`config.mk`:
```
export PLATFORM = asap7
export DESIGN_NAME = trap_unit_flat
export DESIGN_NICKNAME = d
export VERILOG_FILES = /design/src/rtl/trap_pkg.sv /design/src/rtl/trap_unit_if.sv /design/src/rtl/trap_csr_file.sv /design/src/rtl/trap_unit.sv /design/src/flat_wrapper.sv
export SDC_FILE = /design/constraint.sdc
export NUM_CORES = 1
export LEC_CHECK = 0
export CAP_MARGIN = 20
export CORE_MARGIN = 1
export CORE_UTILIZATION = 64
export CORNER = BC
export DETAILED_ROUTE_END_ITERATION = 10
export DONT_BUFFER_PORTS = 1
export MAX_ROUTING_LAYER = M5
export PLACE_DENSITY = 0.86
export SYNTH_ARGS = -nofsm -noshare
export SYNTH_HDL_FRONTEND = slang
export SYNTH_HIERARCHICAL = 1
export SYNTH_MINIMUM_KEEP_SIZE = 0
export SYNTH_SLANG_ARGS = --single-unit
export TNS_END_PERCENT = 100
```
`constraint.sdc`:
```
# times in ps, capacitances in fF
create_clock -name clk -period 570 [get_ports clk]
set_input_delay 171 -clock clk [delete_from_list [all_inputs] [get_ports clk]]
set_output_delay 171 -clock clk [all_outputs]
set_load 3 [all_outputs]
```
`src/rtl/trap_pkg.sv`:
```
// rtl/trap_pkg.sv - shared constants and types for the machine-mode trap controller
package trap_pkg;

    localparam logic [11:0] CSR_MSTATUS  = 12'h300;
    localparam logic [11:0] CSR_MIE      = 12'h304;
    localparam logic [11:0] CSR_MTVEC    = 12'h305;
    localparam logic [11:0] CSR_MSCRATCH = 12'h340;
    localparam logic [11:0] CSR_MEPC     = 12'h341;
    localparam logic [11:0] CSR_MCAUSE   = 12'h342;
    localparam logic [11:0] CSR_MTVAL    = 12'h343;
    localparam logic [11:0] CSR_MIP      = 12'h344;

    localparam logic [1:0] CSR_OP_READ  = 2'b00;
    localparam logic [1:0] CSR_OP_WRITE = 2'b01;
    localparam logic [1:0] CSR_OP_SET   = 2'b10;
    localparam logic [1:0] CSR_OP_CLEAR = 2'b11;

    localparam logic [3:0] EXC_ILLEGAL     = 4'd2;
    localparam logic [3:0] EXC_LOAD_FAULT  = 4'd5;
    localparam logic [3:0] EXC_STORE_FAULT = 4'd7;
    localparam logic [3:0] EXC_ECALL_M     = 4'd11;

    localparam int MSTATUS_MIE_BIT  = 3;
    localparam int MSTATUS_MPIE_BIT = 7;
    localparam int MSTATUS_MPP_LO   = 11;
    localparam int MSTATUS_MPP_HI   = 12;

    // External interrupt lines occupy mip/mie from this bit upward.
    localparam int IRQ_BASE = 16;

    typedef enum logic [1:0] {
        ST_IDLE,
        ST_TRAP,
        ST_MRET
    } trap_state_e;

endpackage

```
`src/rtl/trap_unit_if.sv`:
```
// rtl/trap_unit_if.sv - pipeline-to-trap-controller bus
// slave modport: trap_unit side (CSR request, exception/mret/irq in; rdata, flush, stall, redirect out)
// master modport: pipeline side
interface trap_unit_if #(
    parameter int XLEN    = 32,
    parameter int NUM_IRQ = 4
);
    logic               csr_valid;
    logic [1:0]         csr_op;
    logic [11:0]        csr_addr;
    logic [XLEN-1:0]    csr_wdata;
    logic [XLEN-1:0]    csr_rdata;
    logic               csr_illegal;
    logic [NUM_IRQ-1:0] irq;
    logic               exc_valid;
    logic [3:0]         exc_code;
    logic [XLEN-1:0]    exc_pc;
    logic [XLEN-1:0]    exc_tval;
    logic               mret;
    logic [XLEN-1:0]    pc_next;
    logic               flush;
    logic               stall;
    logic               redirect_valid;
    logic [XLEN-1:0]    redirect_pc;

    modport slave (
        input  csr_valid, csr_op, csr_addr, csr_wdata, irq,
        input  exc_valid, exc_code, exc_pc, exc_tval, mret, pc_next,
        output csr_rdata, csr_illegal, flush, stall, redirect_valid, redirect_pc
    );

    modport master (
        output csr_valid, csr_op, csr_addr, csr_wdata, irq,
        output exc_valid, exc_code, exc_pc, exc_tval, mret, pc_next,
        input  csr_rdata, csr_illegal, flush, stall, redirect_valid, redirect_pc
    );
endinterface

```
`src/rtl/trap_csr_file.sv`:
```
// rtl/trap_csr_file.sv - machine-mode CSR storage, read mux, write masks and set/clear
// csr_we_i/op/addr/wdata: gated CSR write request; csr_rdata_o/csr_legal_o: raw read value and decode
// trap_commit_i/mret_commit_i: trap entry and mret updates; mstatus_mie_o/mie_o/mip_o/mtvec_o/mepc_o: state to FSM
module trap_csr_file
    import trap_pkg::*;
#(
    parameter int              XLEN        = 32,
    parameter int              NUM_IRQ     = 4,
    parameter bit              VECTORED_EN = 1'b1,
    parameter logic [XLEN-1:0] RESET_MTVEC = '0
) (
    input  logic               clk,
    input  logic               rst,
    input  logic [NUM_IRQ-1:0] irq_i,
    input  logic               csr_we_i,
    input  logic [1:0]         csr_op_i,
    input  logic [11:0]        csr_addr_i,
    input  logic [XLEN-1:0]    csr_wdata_i,
    output logic [XLEN-1:0]    csr_rdata_o,
    output logic               csr_legal_o,
    input  logic               trap_commit_i,
    input  logic [XLEN-1:0]    trap_epc_i,
    input  logic [XLEN-1:0]    trap_cause_i,
    input  logic [XLEN-1:0]    trap_tval_i,
    input  logic               mret_commit_i,
    output logic               mstatus_mie_o,
    output logic [NUM_IRQ-1:0] mie_o,
    output logic [NUM_IRQ-1:0] mip_o,
    output logic [XLEN-1:0]    mtvec_o,
    output logic [XLEN-1:0]    mepc_o
);
    // Only mode 0/1 survive; mode is hardwired 0 without vectored support.
    localparam logic [XLEN-1:0] MTVEC_RST =
        {RESET_MTVEC[XLEN-1:2], 1'b0, VECTORED_EN && (RESET_MTVEC[1:0] == 2'b01)};

    logic               mie_bit_q, mie_bit_d, mpie_q, mpie_d;
    logic [NUM_IRQ-1:0] mie_q, mie_d, mip_q, mip_d;
    logic [XLEN-1:0]    mtvec_q, mtvec_d, mepc_q, mepc_d;
    logic [XLEN-1:0]    mcause_q, mcause_d, mtval_q, mtval_d, mscratch_q, mscratch_d;
    logic [XLEN-1:0]    mstatus_val, mie_val, mip_val, wval;
    logic               do_write;

    always_comb begin
        mstatus_val = '0;
        mstatus_val[MSTATUS_MIE_BIT]  = mie_bit_q;
        mstatus_val[MSTATUS_MPIE_BIT] = mpie_q;
        mstatus_val[MSTATUS_MPP_HI:MSTATUS_MPP_LO] = 2'b11;
        mie_val = '0;
        mie_val[IRQ_BASE +: NUM_IRQ] = mie_q;
        mip_val = '0;
        mip_val[IRQ_BASE +: NUM_IRQ] = mip_q;
    end

    always_comb begin
        csr_rdata_o = '0;
        csr_legal_o = 1'b1;
        case (csr_addr_i)
            CSR_MSTATUS:  csr_rdata_o = mstatus_val;
            CSR_MIE:      csr_rdata_o = mie_val;
            CSR_MTVEC:    csr_rdata_o = mtvec_q;
            CSR_MSCRATCH: csr_rdata_o = mscratch_q;
            CSR_MEPC:     csr_rdata_o = mepc_q;
            CSR_MCAUSE:   csr_rdata_o = mcause_q;
            CSR_MTVAL:    csr_rdata_o = mtval_q;
            CSR_MIP:      csr_rdata_o = mip_val;
            default:      csr_legal_o = 1'b0;
        endcase
    end

    always_comb begin
        case (csr_op_i)
            CSR_OP_WRITE: wval = csr_wdata_i;
            CSR_OP_SET:   wval = csr_rdata_o | csr_wdata_i;
            CSR_OP_CLEAR: wval = csr_rdata_o & ~csr_wdata_i;
            default:      wval = csr_rdata_o;
        endcase
        // Set/clear with a zero operand must not write (csrrs/csrrc x0 are pure reads).
        do_write = csr_we_i && csr_legal_o &&
                   ((csr_op_i == CSR_OP_WRITE) ||
                    ((csr_op_i != CSR_OP_READ) && (csr_wdata_i != '0)));
    end

    always_comb begin
        mie_bit_d  = mie_bit_q;
        mpie_d     = mpie_q;
        mie_d      = mie_q;
        mip_d      = irq_i;
        mtvec_d    = mtvec_q;
        mepc_d     = mepc_q;
        mcause_d   = mcause_q;
        mtval_d    = mtval_q;
        mscratch_d = mscratch_q;
        if (trap_commit_i) begin
            mpie_d    = mie_bit_q;
            mie_bit_d = 1'b0;
            mepc_d    = trap_epc_i & ~XLEN'(3);
            mcause_d  = trap_cause_i;
            mtval_d   = trap_tval_i;
        end else if (mret_commit_i) begin
            mie_bit_d = mpie_q;
            mpie_d    = 1'b1;
        end else if (do_write) begin
            case (csr_addr_i)
                CSR_MSTATUS: begin
                    mie_bit_d = wval[MSTATUS_MIE_BIT];
                    mpie_d    = wval[MSTATUS_MPIE_BIT];
                end
                CSR_MIE:      mie_d      = wval[IRQ_BASE +: NUM_IRQ];
                CSR_MTVEC:    mtvec_d    = {wval[XLEN-1:2], 1'b0,
                                            VECTORED_EN && (wval[1:0] == 2'b01)};
                CSR_MSCRATCH: mscratch_d = wval;
                CSR_MEPC:     mepc_d     = wval & ~XLEN'(3);
                CSR_MCAUSE:   mcause_d   = wval;
                CSR_MTVAL:    mtval_d    = wval;
                default:      ;
            endcase
        end
    end

    always_ff @(posedge clk or posedge rst) begin
        if (rst) begin
            mie_bit_q  <= 1'b0;
            mpie_q     <= 1'b0;
            mie_q      <= '0;
            mip_q      <= '0;
            mtvec_q    <= MTVEC_RST;
            mepc_q     <= '0;
            mcause_q   <= '0;
            mtval_q    <= '0;
            mscratch_q <= '0;
        end else begin
            mie_bit_q  <= mie_bit_d;
            mpie_q     <= mpie_d;
            mie_q      <= mie_d;
            mip_q      <= mip_d;
            mtvec_q    <= mtvec_d;
            mepc_q     <= mepc_d;
            mcause_q   <= mcause_d;
            mtval_q    <= mtval_d;
            mscratch_q <= mscratch_d;
        end
    end

    assign mstatus_mie_o = mie_bit_q;
    assign mie_o         = mie_q;
    assign mip_o         = mip_q;
    assign mtvec_o       = mtvec_q;
    assign mepc_o        = mepc_q;
endmodule

```
`src/rtl/trap_unit.sv`:
```
// rtl/trap_unit.sv - machine-mode trap controller: trap/mret FSM, priority, shadow latches, vectoring
// clk/rst: clock and async active-high reset
// bus (slave): CSR access from MEM, exception/mret/irq inputs, flush/stall/redirect outputs
module trap_unit
    import trap_pkg::*;
#(
    parameter int              XLEN        = 32,
    parameter int              NUM_IRQ     = 4,
    parameter bit              VECTORED_EN = 1'b1,
    parameter logic [XLEN-1:0] RESET_MTVEC = 32'h0000_0000
) (
    input  logic        clk,
    input  logic        rst,
    trap_unit_if.slave  bus
);
    trap_state_e        state_q, state_d;
    logic [XLEN-1:0]    cause_q, cause_d, epc_q, epc_d, tval_q, tval_d;
    logic               is_irq_q, is_irq_d;
    logic               idle, irq_take, flush, stall, redirect_valid;
    logic               trap_commit, mret_commit, csr_we, csr_legal, mstatus_mie;
    logic [XLEN-1:0]    redirect_pc, csr_raw, mtvec, mepc, vec_pc;
    logic [NUM_IRQ-1:0] mie, mip, pending;
    logic [7:0]         irq_code;

    assign idle     = (state_q == ST_IDLE);
    assign pending  = mip & mie;
    assign irq_take = idle && mstatus_mie && (pending != '0);

    // Lowest pending line wins: scan downward so the last hit is the smallest index.
    always_comb begin
        irq_code = 8'(IRQ_BASE);
        for (int i = NUM_IRQ - 1; i >= 0; i--) begin
            if (pending[i]) irq_code = 8'(IRQ_BASE + i);
        end
    end

    always_comb begin
        vec_pc = {mtvec[XLEN-1:2], 2'b00};
        if (VECTORED_EN && (mtvec[1:0] == 2'b01) && is_irq_q)
            vec_pc = vec_pc + {{(XLEN-10){1'b0}}, cause_q[7:0], 2'b00};
    end

    always_comb begin
        state_d        = state_q;
        cause_d        = cause_q;
        epc_d          = epc_q;
        tval_d         = tval_q;
        is_irq_d       = is_irq_q;
        flush          = 1'b0;
        stall          = 1'b0;
        redirect_valid = 1'b0;
        redirect_pc    = '0;
        trap_commit    = 1'b0;
        mret_commit    = 1'b0;
        case (state_q)
            ST_IDLE: begin
                if (bus.exc_valid) begin
                    flush    = 1'b1;
                    state_d  = ST_TRAP;
                    cause_d  = {{(XLEN-4){1'b0}}, bus.exc_code};
                    epc_d    = bus.exc_pc;
                    tval_d   = bus.exc_tval;
                    is_irq_d = 1'b0;
                end else if (irq_take) begin
                    flush    = 1'b1;
                    state_d  = ST_TRAP;
                    cause_d  = {1'b1, {(XLEN-9){1'b0}}, irq_code};
                    epc_d    = bus.pc_next;
                    tval_d   = '0;
                    is_irq_d = 1'b1;
                end else if (bus.mret) begin
                    flush   = 1'b1;
                    state_d = ST_MRET;
                end
            end
            ST_TRAP: begin
                stall          = 1'b1;
                redirect_valid = 1'b1;
                redirect_pc    = vec_pc;
                trap_commit    = 1'b1;
                state_d        = ST_IDLE;
            end
            ST_MRET: begin
                stall          = 1'b1;
                redirect_valid = 1'b1;
                redirect_pc    = mepc;
                mret_commit    = 1'b1;
                state_d        = ST_IDLE;
            end
            default: state_d = ST_IDLE;
        endcase
    end

    always_ff @(posedge clk or posedge rst) begin
        if (rst) begin
            state_q  <= ST_IDLE;
            cause_q  <= '0;
            epc_q    <= '0;
            tval_q   <= '0;
            is_irq_q <= 1'b0;
        end else begin
            state_q  <= state_d;
            cause_q  <= cause_d;
            epc_q    <= epc_d;
            tval_q   <= tval_d;
            is_irq_q <= is_irq_d;
        end
    end

    // A CSR write that coincides with a flush belongs to a cancelled instruction.
    assign csr_we = bus.csr_valid && idle && !flush;

    trap_csr_file #(
        .XLEN        (XLEN),
        .NUM_IRQ     (NUM_IRQ),
        .VECTORED_EN (VECTORED_EN),
        .RESET_MTVEC (RESET_MTVEC)
    ) u_csr (
        .clk           (clk),
        .rst           (rst),
        .irq_i         (bus.irq),
        .csr_we_i      (csr_we),
        .csr_op_i      (bus.csr_op),
        .csr_addr_i    (bus.csr_addr),
        .csr_wdata_i   (bus.csr_wdata),
        .csr_rdata_o   (csr_raw),
        .csr_legal_o   (csr_legal),
        .trap_commit_i (trap_commit),
        .trap_epc_i    (epc_q),
        .trap_cause_i  (cause_q),
        .trap_tval_i   (tval_q),
        .mret_commit_i (mret_commit),
        .mstatus_mie_o (mstatus_mie),
        .mie_o         (mie),
        .mip_o         (mip),
        .mtvec_o       (mtvec),
        .mepc_o        (mepc)
    );

    assign bus.csr_rdata      = (bus.csr_valid && idle && csr_legal) ? csr_raw : '0;
    assign bus.csr_illegal    = bus.csr_valid && idle && !csr_legal;
    assign bus.flush          = flush;
    assign bus.stall          = stall;
    assign bus.redirect_valid = redirect_valid;
    assign bus.redirect_pc    = redirect_pc;
endmodule

```
`src/flat_wrapper.sv`:
```
// flat-port wrapper written by rule: the top's interface ports become plain ports
module trap_unit_flat import trap_pkg::*;
#(
    parameter int              XLEN        = 32,
    parameter int              NUM_IRQ     = 4,
    parameter bit              VECTORED_EN = 1'b1,
    parameter logic [XLEN-1:0] RESET_MTVEC = 32'h0000_0000
)
  (clk, rst, bus_csr_valid, bus_csr_op, bus_csr_addr, bus_csr_wdata, bus_irq, bus_exc_valid, bus_exc_code, bus_exc_pc, bus_exc_tval, bus_mret, bus_pc_next, bus_csr_rdata, bus_csr_illegal, bus_flush, bus_stall, bus_redirect_valid, bus_redirect_pc);
  trap_unit_if #(.XLEN(XLEN), .NUM_IRQ(NUM_IRQ)) bus_i ();
  input  logic clk;
  input  logic rst;
  input wire logic [$bits(bus_i.csr_valid)-1:0] bus_csr_valid;
  input wire logic [$bits(bus_i.csr_op)-1:0] bus_csr_op;
  input wire logic [$bits(bus_i.csr_addr)-1:0] bus_csr_addr;
  input wire logic [$bits(bus_i.csr_wdata)-1:0] bus_csr_wdata;
  input wire logic [$bits(bus_i.irq)-1:0] bus_irq;
  input wire logic [$bits(bus_i.exc_valid)-1:0] bus_exc_valid;
  input wire logic [$bits(bus_i.exc_code)-1:0] bus_exc_code;
  input wire logic [$bits(bus_i.exc_pc)-1:0] bus_exc_pc;
  input wire logic [$bits(bus_i.exc_tval)-1:0] bus_exc_tval;
  input wire logic [$bits(bus_i.mret)-1:0] bus_mret;
  input wire logic [$bits(bus_i.pc_next)-1:0] bus_pc_next;
  output wire logic [$bits(bus_i.csr_rdata)-1:0] bus_csr_rdata;
  output wire logic [$bits(bus_i.csr_illegal)-1:0] bus_csr_illegal;
  output wire logic [$bits(bus_i.flush)-1:0] bus_flush;
  output wire logic [$bits(bus_i.stall)-1:0] bus_stall;
  output wire logic [$bits(bus_i.redirect_valid)-1:0] bus_redirect_valid;
  output wire logic [$bits(bus_i.redirect_pc)-1:0] bus_redirect_pc;
  assign bus_i.csr_valid = bus_csr_valid;
  assign bus_i.csr_op = bus_csr_op;
  assign bus_i.csr_addr = bus_csr_addr;
  assign bus_i.csr_wdata = bus_csr_wdata;
  assign bus_i.irq = bus_irq;
  assign bus_i.exc_valid = bus_exc_valid;
  assign bus_i.exc_code = bus_exc_code;
  assign bus_i.exc_pc = bus_exc_pc;
  assign bus_i.exc_tval = bus_exc_tval;
  assign bus_i.mret = bus_mret;
  assign bus_i.pc_next = bus_pc_next;
  assign bus_csr_rdata = bus_i.csr_rdata;
  assign bus_csr_illegal = bus_i.csr_illegal;
  assign bus_flush = bus_i.flush;
  assign bus_stall = bus_i.stall;
  assign bus_redirect_valid = bus_i.redirect_valid;
  assign bus_redirect_pc = bus_i.redirect_pc;
  trap_unit #(.XLEN(XLEN), .NUM_IRQ(NUM_IRQ), .VECTORED_EN(VECTORED_EN), .RESET_MTVEC(RESET_MTVEC)) u_core (.clk(clk), .rst(rst), .bus(bus_i));
endmodule
```
==> results of run 1 <==
-- placed cells by master, fill, tap and decap left out, types with 24 or more instances in the layout --
cell type	instances
AND2x2	53
OA21x2	156
OA211x2	47
OR2x2	29
AO22x1	88
BUFx8	32
TIELOx1	29
AO21x1	34
AND3x1	24
OR3x1	81
NOR2x1	24
INVx1	298
NAND2x1	146
OR4x1	38
AO22x2	28
DFFASRHQNx1	236
AND4x1	35
AOI21x1	37
TIEHIx1	236
OA222x2	37
-- metrics by stage --
step	instances	utilization [%]	area [um^2]	hold WS, ps
CTS	2078	69.2	249	39.8
global route	2078	69.2	249	40.9
detailed placement	2030	67.1	241	39.6
finish	2078	69.2	249	39.6
floorplan	1994	-	244	38.0
global placement	2030	67.1	241	39.4
-- power groups by stage --
stage / registers (mW) / clock network (mW) / logic, mW
floorplan: 1.06 / 0 / 1.07
detailed placement: 1.09 / 0 / 1.17
finish: 1.08 / 0.559 / 1.19
CTS: 1.08 / 0.554 / 1.17
global placement: 1.09 / 0 / 1.15
global route: 1.09 / 0.576 / 1.23
-- layer usage --
layer	up-vias	share of wire, %
M4	199	22
M2	9656	29
M5	0	3.6
M1	6192	-
M6	0	0
M7	-	0
M3	2077	45
-- state kept, by name (all words and copies together), names as in the netlist --
name	flops
u_core/cause_q	5
u_core/u_csr/mie_o	4
u_core/u_csr/mip_o	4
u_core/tval_q	32
u_core/epc_q	30
u_core/u_csr/mtval_q	32
u_core/u_csr/mstatus_mie_o	1
u_core/u_csr/mcause_q	32
u_core/u_csr/mtvec_o	31
u_core/u_csr/mepc_o	30
u_core/u_csr/mpie_q	1
u_core/u_csr/mscratch_q	32
u_core/state_q	2
-- critical path: cells and delay by family --
kind | cells | cell delay [ps]
compound gates | 2 | 69
buf+inv | 2 | 35
simple gates | 3 | 82
-- final cells by class --
type                    instances  area, um^2  share of cell area, %
repair buffers                 27        2.60                   1.04
clock buffers                  46        7.35                   2.95
well taps                     140        4.08                   1.64
clock inverters                 2       0.146                 0.0586
inverters                     303        13.3                   5.36
multi-input cells            1059         120                   48.3
tie cells                     265        11.6                   4.66
flip-flops and latches        236        89.5                   36.0
-- final timing paths --
path	start	to	cells after the start
min in group asynchronous	rst	u_core/tval_q[27]	1
max	bus_csr_addr[3]	bus_csr_rdata[5]	7
max in group asynchronous	rst	u_core/u_csr/mscratch_q[17]	2
min	u_core/epc_q[12]	u_core/epc_q[12]	1
min reg2reg	u_core/epc_q[12]	u_core/epc_q[12]	1
max reg2reg	u_core/state_q[1]	u_core/u_csr/mscratch_q[6]	8
==> results.txt, run 1 <==
CTS tree = built
Core ar. = 359 um^2
HPWL after DPL = 4.75 mm
outcome = finished clean
P_leak = 129 nW
overall power = 2.83 mW
M4 Use GR = 7.49%
Tcrit/Tclk final = 96.9%
GRT M2 Usage = 40.9%
CP max-delay cell = OR5x1
share of layout cells above drive strength 1 = 27.3%
M3 WL = 2.80 mm
first-pass GRT wire length = 9.16 mm
setup TNS after final layout = 0 ps
worst vdd ir = 5.72 mV
hold_buf cts = 0
All-Layer GR Usage = 21.8%
Syn-to-layout area delta = 6.71%
critical path type = in -> out
clock root cell = BUFx4
I/O pins = 223
final hold vios = 0
port bufs = 0
Setup Viol. Count Final = 0
worst endpoint data arrival time = 381 ps
Slew @ Worst Pin = 214 ps
critical path data required time = 399 ps
antenna fix cells = 0
DR WL/cell = 3.01 um
PwrDens = 11400 nW/um^2
Antenna Nets Post-Route = 0
post-CTS resize count = 0
switch share = 36.4%
Fillers = 1828
top fanout value on the critical path = 54
Flop pwr share = 38.3%
M4 routed WL = 1.40 mm
RePlAce Congestion = 0.767
maximum buffer depth of the clock tree = 3
Net Switching = 1.03 mW
yosys warns = 34
crit path launch type = primary input
Clk Latency, worst-skew pair = 78 ps
clock slew at reported path FFs = 13 ps
die height = 21.1 um
final net count = 2075
drt pass-1 iters = 4
row count = 70
Post-CTS Setup Bufs = 0
minimum clock period = 552 ps
vias = 18100
f_max = 1810 MHz
DRT M2 WL = 1.84 mm
Starting Density = 64.9%
pin count of the biggest net entering global routing = 67
die outline width = 21.1 um
RSZ-0062 raised after global routing = false
Post-Syn Area = 233 um^2
Max Slew Vio Count = 0
CTS sink cnt = 236
Max-cap violations = 0
grt ovf = 0
crit-path cells = OR2x2 > OR5x1 > BUFx6f > OA33x2 > OA211x2 > INVx1 > AND2x2
Hold Crit Class = reg -> reg
setup ws final = 17.9 ps
combinational power share = 41.9%
Crit path largest cell delay = 45 ps
M3 Resource Use GR = 30.9%
Rel. slew slack = 33.3%
Initial DRC Count = 596
clock skew = 5.95 ps
Total Wirelength = 6.26 mm
Worst R2R Setup Slack = 122 ps
Die ar. = 444 um^2
Clock power frac = 19.8%
vias per cell = 8.72
# DRC = 0
H-tree Lvls = 1
cell count after synthesis = 1733
Mapped Avg Cell Area = 0.134 um^2
Num CTS Buffers = 27
via count of the first global-routing pass = 15700
Internal = 1.80 mW
Setup WS pre-CTS = 29.9 ps
Most Crowded Layer GR = M2
CP endpoint kind = output pin
Note: power is estimated with default switching activity, not from simulation.
==> inputs of run 2 (changes only) <==
Settings changed: CTS_BUF_LIST set to BUFx16f_ASAP7_75t_R.
==> results.txt, run 2 (same netlist as run 1, synthesis figures left out) <==
Fillers = 1826 (-0.11%)
f_max = 1800 MHz (-0.36%)
Antenna Nets Post-Route = 0 (unchanged)
grt ovf = 0 (unchanged)
Clk Latency, worst-skew pair = 57 ps (-20 ps)
final hold vios = 0 (unchanged)
CTS sink cnt = 236 (unchanged)
clock skew = 8.28 ps (+2.33 ps)
row count = 70 (unchanged)
H-tree Lvls = 1 (unchanged)
PwrDens = 11200 nW/um^2 (-1.9%)
crit path launch type = primary input
die outline width = 21.1 um (unchanged)
Die ar. = 444 um^2 (unchanged)
vias per cell = 8.79 (+0.79%)
I/O pins = 223 (unchanged)
Core ar. = 359 um^2 (unchanged)
CP max-delay cell = OR5x1
post-CTS resize count = 0 (unchanged)
first-pass GRT wire length = 9.09 mm (-0.76%)
via count of the first global-routing pass = 15600 (-0.64%)
# DRC = 0 (unchanged)
most frequent cells in the layout = INVx1, DFFASRHQNx1, TIEHIx1
worst vdd ir = 5.85 mV (+2.3%)
Crit path largest cell delay = 45 ps (about the same)
P_leak = 128 nW (-0.85%)
share of layout cells above drive strength 1 = 26.2% (-1.1 points)
critical path data required time = 399 ps (about the same)
Rel. slew slack = 32.7% (-0.56 points)
Max-cap violations = 0 (unchanged)
DR WL/cell = 3.04 um (+0.75%)
footprint of the multi-input gates = 120 um^2 (unchanged)
port bufs = 0 (unchanged)
minimum clock period = 554 ps (+2.00 ps)
Hold Crit Class = reg -> reg
Setup Viol. Count Final = 0 (unchanged)
antenna fix cells = 0 (unchanged)
top fanout value on the critical path = 54 (unchanged)
CP endpoint kind = output pin
setup ws final = 15.9 ps (-2.00 ps)
setup TNS after final layout = 0 ps (unchanged)
Setup WS pre-CTS = 29.9 ps (unchanged)
clock slew at reported path FFs = 13 ps (about the same)
worst endpoint data arrival time = 383 ps (+2 ps)
Hold WS = 39.5 ps (-0.112 ps)
vias = 18100 (-0.37%)
HPWL after DPL = 4.75 mm (unchanged)
Reg area = 89.5 um^2 (unchanged)
drt pass-1 iters = 4 (unchanged)
Initial DRC Count = 685 (+15%)
Post-CTS Setup Bufs = 0 (unchanged)
Syn-to-layout area delta = 5.83%
outcome = finished clean
crit-path cells = OR2x2 > OR5x1 > BUFx6f > OA33x2 > OA211x2 > INVx1 > AND2x2
hold_buf cts = 0 (unchanged)
Max Slew Vio Count = 0 (unchanged)
Slew @ Worst Pin = 215 ps (+1.81 ps)
critical path type = in -> out
clock root cell = BUFx16f
RSZ-0062 raised after global routing = false
Tcrit/Tclk final = 97.2% (+0.35 points)
Num CTS Buffers = 14 (-48%)
All-Layer GR Usage = 21.6% (-0.21 points)
pin count of the biggest net entering global routing = 67 (unchanged)
die height = 21.1 um (unchanged)
Total Wirelength = 6.24 mm (-0.42%)
maximum buffer depth of the clock tree = 3 (unchanged)
Starting Density = 64.9% (unchanged)
RePlAce Congestion = 0.767 (unchanged)
CTS tree = built
commonest non-fill, non-tap cell in the layout = INVx1
final net count = 2062 (-0.63%)
[run 2: changes by cell type in the layout (fill, tap and decap cells not counted), sizes merged]
| cell | change |
|---|---|
| BUF | -31 |
| INV | +7 |
[run 2: routing by layer]
layer | part of all wire, % | wire, um | global-route usage (%) | vias up
M5 | 3.6 | 222 | 3.36 | 0
M4 | 22 | 1390 | 7.59 | 208
M1 | - | - | - | 6155
M3 | 45 | 2790 | 31.0 | 2110
M6 | 0 | 0 | - | 0
M7 | 0 | 0 | - | -
M2 | 29 | 1830 | 40.1 | 9584
[run 2: final cells by class]
type	count	area share, %
clock buffer	15	1.95
multi-input combinational	1059	48.7
tap	140	1.66
clock inverter	9	0.260
tie	265	4.70
sequential	236	36.3
timing repair buffer	27	1.05
inverter	303	5.41
[run 2: through the flow]
stage / instances / utilization [%] / cell area (um^2) / total power [mW]
final: 2054 / 68.7 / 247 / 2.75
after global routing: 2054 / 68.7 / 247 / 2.81
after CTS: 2054 / 68.7 / 247 / 2.72
after detailed placement: 2030 / 67.1 / 241 / 2.26
after global placement: 2030 / 67.1 / 241 / 2.24
after floorplan: 1994 / - / 244 / 2.13
[run 2: worst paths after layout]
check	startpoint	to	slack, ps	cells past startpoint
worst max-delay path	bus_csr_addr[3]	bus_csr_rdata[5]	16	7
worst min-delay path	u_core/epc_q[10]	u_core/epc_q[10]	39	1
worst max register to register	u_core/state_q[1]	u_core/u_csr/mscratch_q[6]	117	8
worst min register to register	u_core/epc_q[10]	u_core/epc_q[10]	39	1
max in group asynchronous	rst	u_core/u_csr/mscratch_q[29]	342	2
min in group asynchronous	rst	u_core/tval_q[4]	125	1
[run 2: worst max-delay path, delay by kind of cell]
kind	cells	cell delay, ps
simple gates	3	82
compound gates	2	69
buf+inv	2	36
[run 2: power breakdown]
part | switching, mW | internal [mW] | total [mW]
Combinational | 0.638 | 0.552 | 1.19
Clock | 0.232 | 0.248 | 0.479
Sequential | 0.164 | 0.918 | 1.08
Total | 1.03 | 1.72 | 2.75
